`src/rtl/decrementer_seq.sv`:
```
// Loadable WIDTH-bit down-counter with run/stop control and a registered one-cycle done pulse.
// Optional free-running wrap mode with a borrow pulse is compiled in via DECREMENTER_WRAP_EN.
module decrementer_seq #(
  parameter int unsigned WIDTH = 4
) (
  input  logic             clk,
  input  logic             rst_n,
  input  logic             load,
  input  logic [WIDTH-1:0] load_val,
  input  logic             start,
  input  logic             stop,
  output logic [WIDTH-1:0] count,
  output logic             busy,
  output logic             done,
  output logic             borrow
);

`ifdef DECREMENTER_WRAP_EN
  localparam bit WrapEn = 1'b1;
`else
  localparam bit WrapEn = 1'b0;
`endif

  typedef enum logic [1:0] {StIdle, StRun, StDone} state_e;

  state_e           state_q;
  logic [WIDTH-1:0] count_q;
  logic             busy_q;
  logic             done_q;
  logic [WIDTH-1:0] count_dec;
  logic [WIDTH-1:0] start_val;

  assign count_dec = count_q - WIDTH'(1);
  // A simultaneous load makes the start decision on the value being loaded.
  assign start_val = load ? load_val : count_q;

  always_ff @(posedge clk or negedge rst_n) begin
    if (!rst_n) begin
      state_q <= StIdle;
      count_q <= '0;
      busy_q  <= 1'b0;
      done_q  <= 1'b0;
    end else begin
      busy_q <= 1'b0;
      done_q <= 1'b0;
      unique case (state_q)
        StIdle: begin
          if (load) count_q <= load_val;
          if (start) begin
            if (start_val != '0 || WrapEn) begin
              state_q <= StRun;
              busy_q  <= 1'b1;
            end else begin
              state_q <= StDone;
              done_q  <= 1'b1;
            end
          end
        end
        StRun: begin
          if (load) begin
            count_q <= load_val;
            if (load_val == '0 && !WrapEn) begin
              state_q <= StDone;
              done_q  <= 1'b1;
            end else begin
              busy_q <= 1'b1;
            end
          end else if (stop) begin
            state_q <= StIdle;
          end else begin
            count_q <= count_dec;
            if (count_q == WIDTH'(1) && !WrapEn) begin
              state_q <= StDone;
              done_q  <= 1'b1;
            end else begin
              busy_q <= 1'b1;
            end
          end
        end
        StDone: begin
          if (load) count_q <= load_val;
          state_q <= StIdle;
        end
        default: state_q <= StIdle;
      endcase
    end
  end

  assign count = count_q;
  assign busy  = busy_q;
  assign done  = done_q;

`ifdef DECREMENTER_WRAP_EN
  logic borrow_q;

  // Flags the cycle in which count holds all-ones right after stepping down from zero.
  always_ff @(posedge clk or negedge rst_n) begin
    if (!rst_n) begin
      borrow_q <= 1'b0;
    end else begin
      borrow_q <= (state_q == StRun) && !load && !stop && (count_q == '0);
    end
  end

  assign borrow = borrow_q;
`else
  assign borrow = 1'b0;
`endif

endmodule

```
`config.mk`:
```
export PLATFORM = asap7
export DESIGN_NAME = decrementer_seq
export DESIGN_NICKNAME = d
export VERILOG_FILES = /design/src/rtl/decrementer_seq.sv
export SDC_FILE = /design/constraint.sdc
export NUM_CORES = 1
export LEC_CHECK = 0
export BUFFER_PORTS_ARGS = -buffer_cell BUFx2_ASAP7_75t_R
export CORE_AREA = 1 1 5.1 5.3
export CORNER = TC
export DETAILED_ROUTE_END_ITERATION = 8
export DIE_AREA = 0 0 6.1 6.3
export PLACE_DENSITY = 0.78
export SYNTH_ARGS = -nofsm -noshare
export SYNTH_HDL_FRONTEND = slang
export SYNTH_SLANG_ARGS = --single-unit
```
`constraint.sdc`:
```
# times in ps, capacitances in fF
create_clock -name clk -period 555 [get_ports clk]
set_clock_uncertainty 15 [all_clocks]
set_input_delay 83.25 -clock clk [delete_from_list [all_inputs] [get_ports clk]]
set_output_delay 83.25 -clock clk [all_outputs]
set_load 5 [all_outputs]
```
==> flow_summary.ini <==
[timing]
fin_crit_sh_pct = 49.62
tns_ps = 0
rsz0062_at_grt = no
max_clock_freq_mhz = 3631
slew_viol_final = 0
finalSetupViolCount = 0
slew_headroom_pct = 80.24
fin_crit_ps = 275.4
finalHoldViolCount = 0
holdWs_ps = 25.71
setup_slack_ps = 279.6
worstMarginPinSlew_ps = 63.24

[clock_network]
path_clk_slew_ps = 16
cts_tree = built
cts_setup_buffers = 0
cts_buffers = 3
cts_buffer_depth = 2
post_cts_resize_count = 0
clock-root-buffer = BUFx2
h-tree-depth = 1
cts_sinks = 8
holdBufCountCts = 0
clk_latency_ps = 37

[placed_design]
place_area_um2 = 10.34
portBuffers = 14
numPlacedInstances = 112
place_ws_ps = 282.9
place.detailed.hpwl_um = 128.3
gp_routability_congestion = 0.4824

[die]
fp-row-count = 15
die_w_um = 6.100
ioPinCount = 16
coreArea_um2 = 16.40
fp.dieH_um = 6.300
dieArea_um2 = 38.43
initial_core_util_pct = 50.93

[route]
ant_nets = 0
wl_m4_um = 18
wl_m2_um = 55
dr_wl_m3_um = 73
wl_per_cell_um = 1.357
drtIter0Drc = 8
finalWirelength_um = 156
firstDrtPassIters = 3
drc = 0
via_per_inst = 5.843
vias = 672

[layout]
num-fill-cells = 98
layout-drive-gt1-share_pct = 37.65
final_util_pct = 64.36
finish.instance_area_um2 = 10.56
antenna_cells = 0
fin_nets = 96
final_cells = 115
syn_to_final_growth_pct = 26.36

[setup_path]
worst_setup_path_end_kind = output port
slowest_delay_ps = 77
crit_slowest_cell = DFFASRHQNx1
cp.required_ps = 457
reg2reg_to = count[2]
r2r_slack_ps = 316
cp.arrival_ps = 177
cp-endpoint = count[2]
worst-r2r-cell-count = 4
cp_cell_sequence = INVx1 -> BUFx2
path_class = register to output port
r2r-start = count[0]
cp-start-kind = register
critPathMaxFanout = 5
crit_path_start = count[2]

[power_and_ir_drop]
vdd_drop_max_mv = 2.121
power.density_nw_per_um2 = 8885
p_leak_nw = 6.517
finalPower_mw = 0.09379

[global_routing]
globalRouteOverflowTotal = 0
grtUsageTotal_pct = 5.357
grt_first_pass_wirelength_um = 263
grt_start_max_net_pins = 11
grt_pass1_vias = 648

[logic_synthesis]
yosys_register_bits = 8
synth_compound_area_share_pct = 30.37
synth_area_leaders = DFFASRHQNx1 (36%), AO21x1 (5.2%), AO22x1 (4.7%), AOI211x1 (4.2%), NOR2x1 (4.2%)
synthesis.area_um2 = 8.354
synthCells = 63
synth_cell_types = 29
synth-adder-area-share_pct = 0
synth_xor_area_share_pct = 0
syn_avg_cell_area_um2 = 0.1326
ys_seq_area_share_pct = 36.30
synth_top_area_cell = DFFASRHQNx1
synthArstFlopShare_pct = 100.0
synthFlopType = DFFASRHQNx1
synth-simple-area-share_pct = 22.69
synth_top_area_share_pct = 36.30
synth_comb_area_leader = compound AO/OA/AOI/OAI gates
ys_warn_count = 1

[status]
status = completed

[min_path]
min_path_type = input pin to asynchronous set/reset pin

[flow_run]
maxCapViolCount = 0
-- layout make-up --
class / instances / area [µm²] / area share (%)
Tie cell: 9 / 0.3937 / 3.729
Timing Repair Buffer: 14 / 1.021 / 9.669
Inverter: 10 / 0.5832 / 5.525
Tap cell: 30 / 0.8748 / 8.287
Sequential cell: 8 / 3.033 / 28.73
Clock buffer: 3 / 0.2187 / 2.072
Multi-Input combinational cell: 41 / 4.432 / 41.99
-- how the worst min path moves through the flow --
stage,endpoint,slack [ps]
2_1_floorplan,busy,47
3_3_place_gp,count[2],68
3_5_place_dp,count[1],69
4_1_cts,count[1],27
5_1_grt,count[1],26
6_report,count[1],26
-- critical path: cells and delay by family (launching register included) --
kind	cells	cell delay (ps)
flip-flops	1	77
buffers and inverters	2	61
-- report_power, final --
part | switching (mW) | total, mW | leakage, nW | internal, mW
clock | 0.00567 | 0.0112 | 0.205 | 0.00553
combinational | 0.0282 | 0.0482 | 4.93 | 0.0200
sequential | 0.00922 | 0.0344 | 1.38 | 0.0252
-- state kept, by name, summed over array words and instances (netlist names) --
name,cells
count,4
busy,1
state_q,2
done,1
-- kinds of logic (layout without fill, tap and decap cells) --
logic type             Yosys count  count (layout)
and+or+nand+nor                 20              20
other                            2               9
buffers and inverters           12              27
DFF                              8               8
AOI/OAI and AO/OA               21              21
-- placed cells by master (no fill, tap or decap) --
cell type / n
BUFx2: 17
DFFASRHQNx1: 8
TIEHIx1: 8
INVx1: 5
AO21x1: 5
NOR2x1: 4
INVx2: 3
OA211x2: 3
OA21x2: 3
AO22x1: 3
NAND2x1: 3
AND3x1: 2
OR4x1: 2
OR2x2: 2
AND4x1: 2
AOI211x1: 2
OR5x1: 2
INVx3: 1
INVx6: 1
AND5x1: 1
AO222x2: 1
AND2x2: 1
AOI21x1: 1
AO32x1: 1
OR3x1: 1
AOI22x1: 1
AO221x1: 1
TIELOx1: 1
-- cells in the mapped netlist (2+ instances only) --
cell / number
AND4x1: 2
NOR2x1: 4
AOI211x1: 2
INVx2: 3
AND3x1: 2
OR4x1: 2
AO21x1: 5
OR5x1: 2
OA211x2: 3
OA21x2: 3
AO22x1: 3
OR2x2: 2
DFFASRHQNx1: 8
INVx1: 5
NAND2x1: 3
-- routing by layer --
metal	part of all wire, %	vias up	global-route usage, %
M1	-	267	-
M2	35	357	11.89
M3	47	39	9.520
M4	12	9	2.179
M5	5.1	0	2.938
M6	0	0	0
M7	0	-	0
No activity file was read; power rests on OpenSTA's default activity.
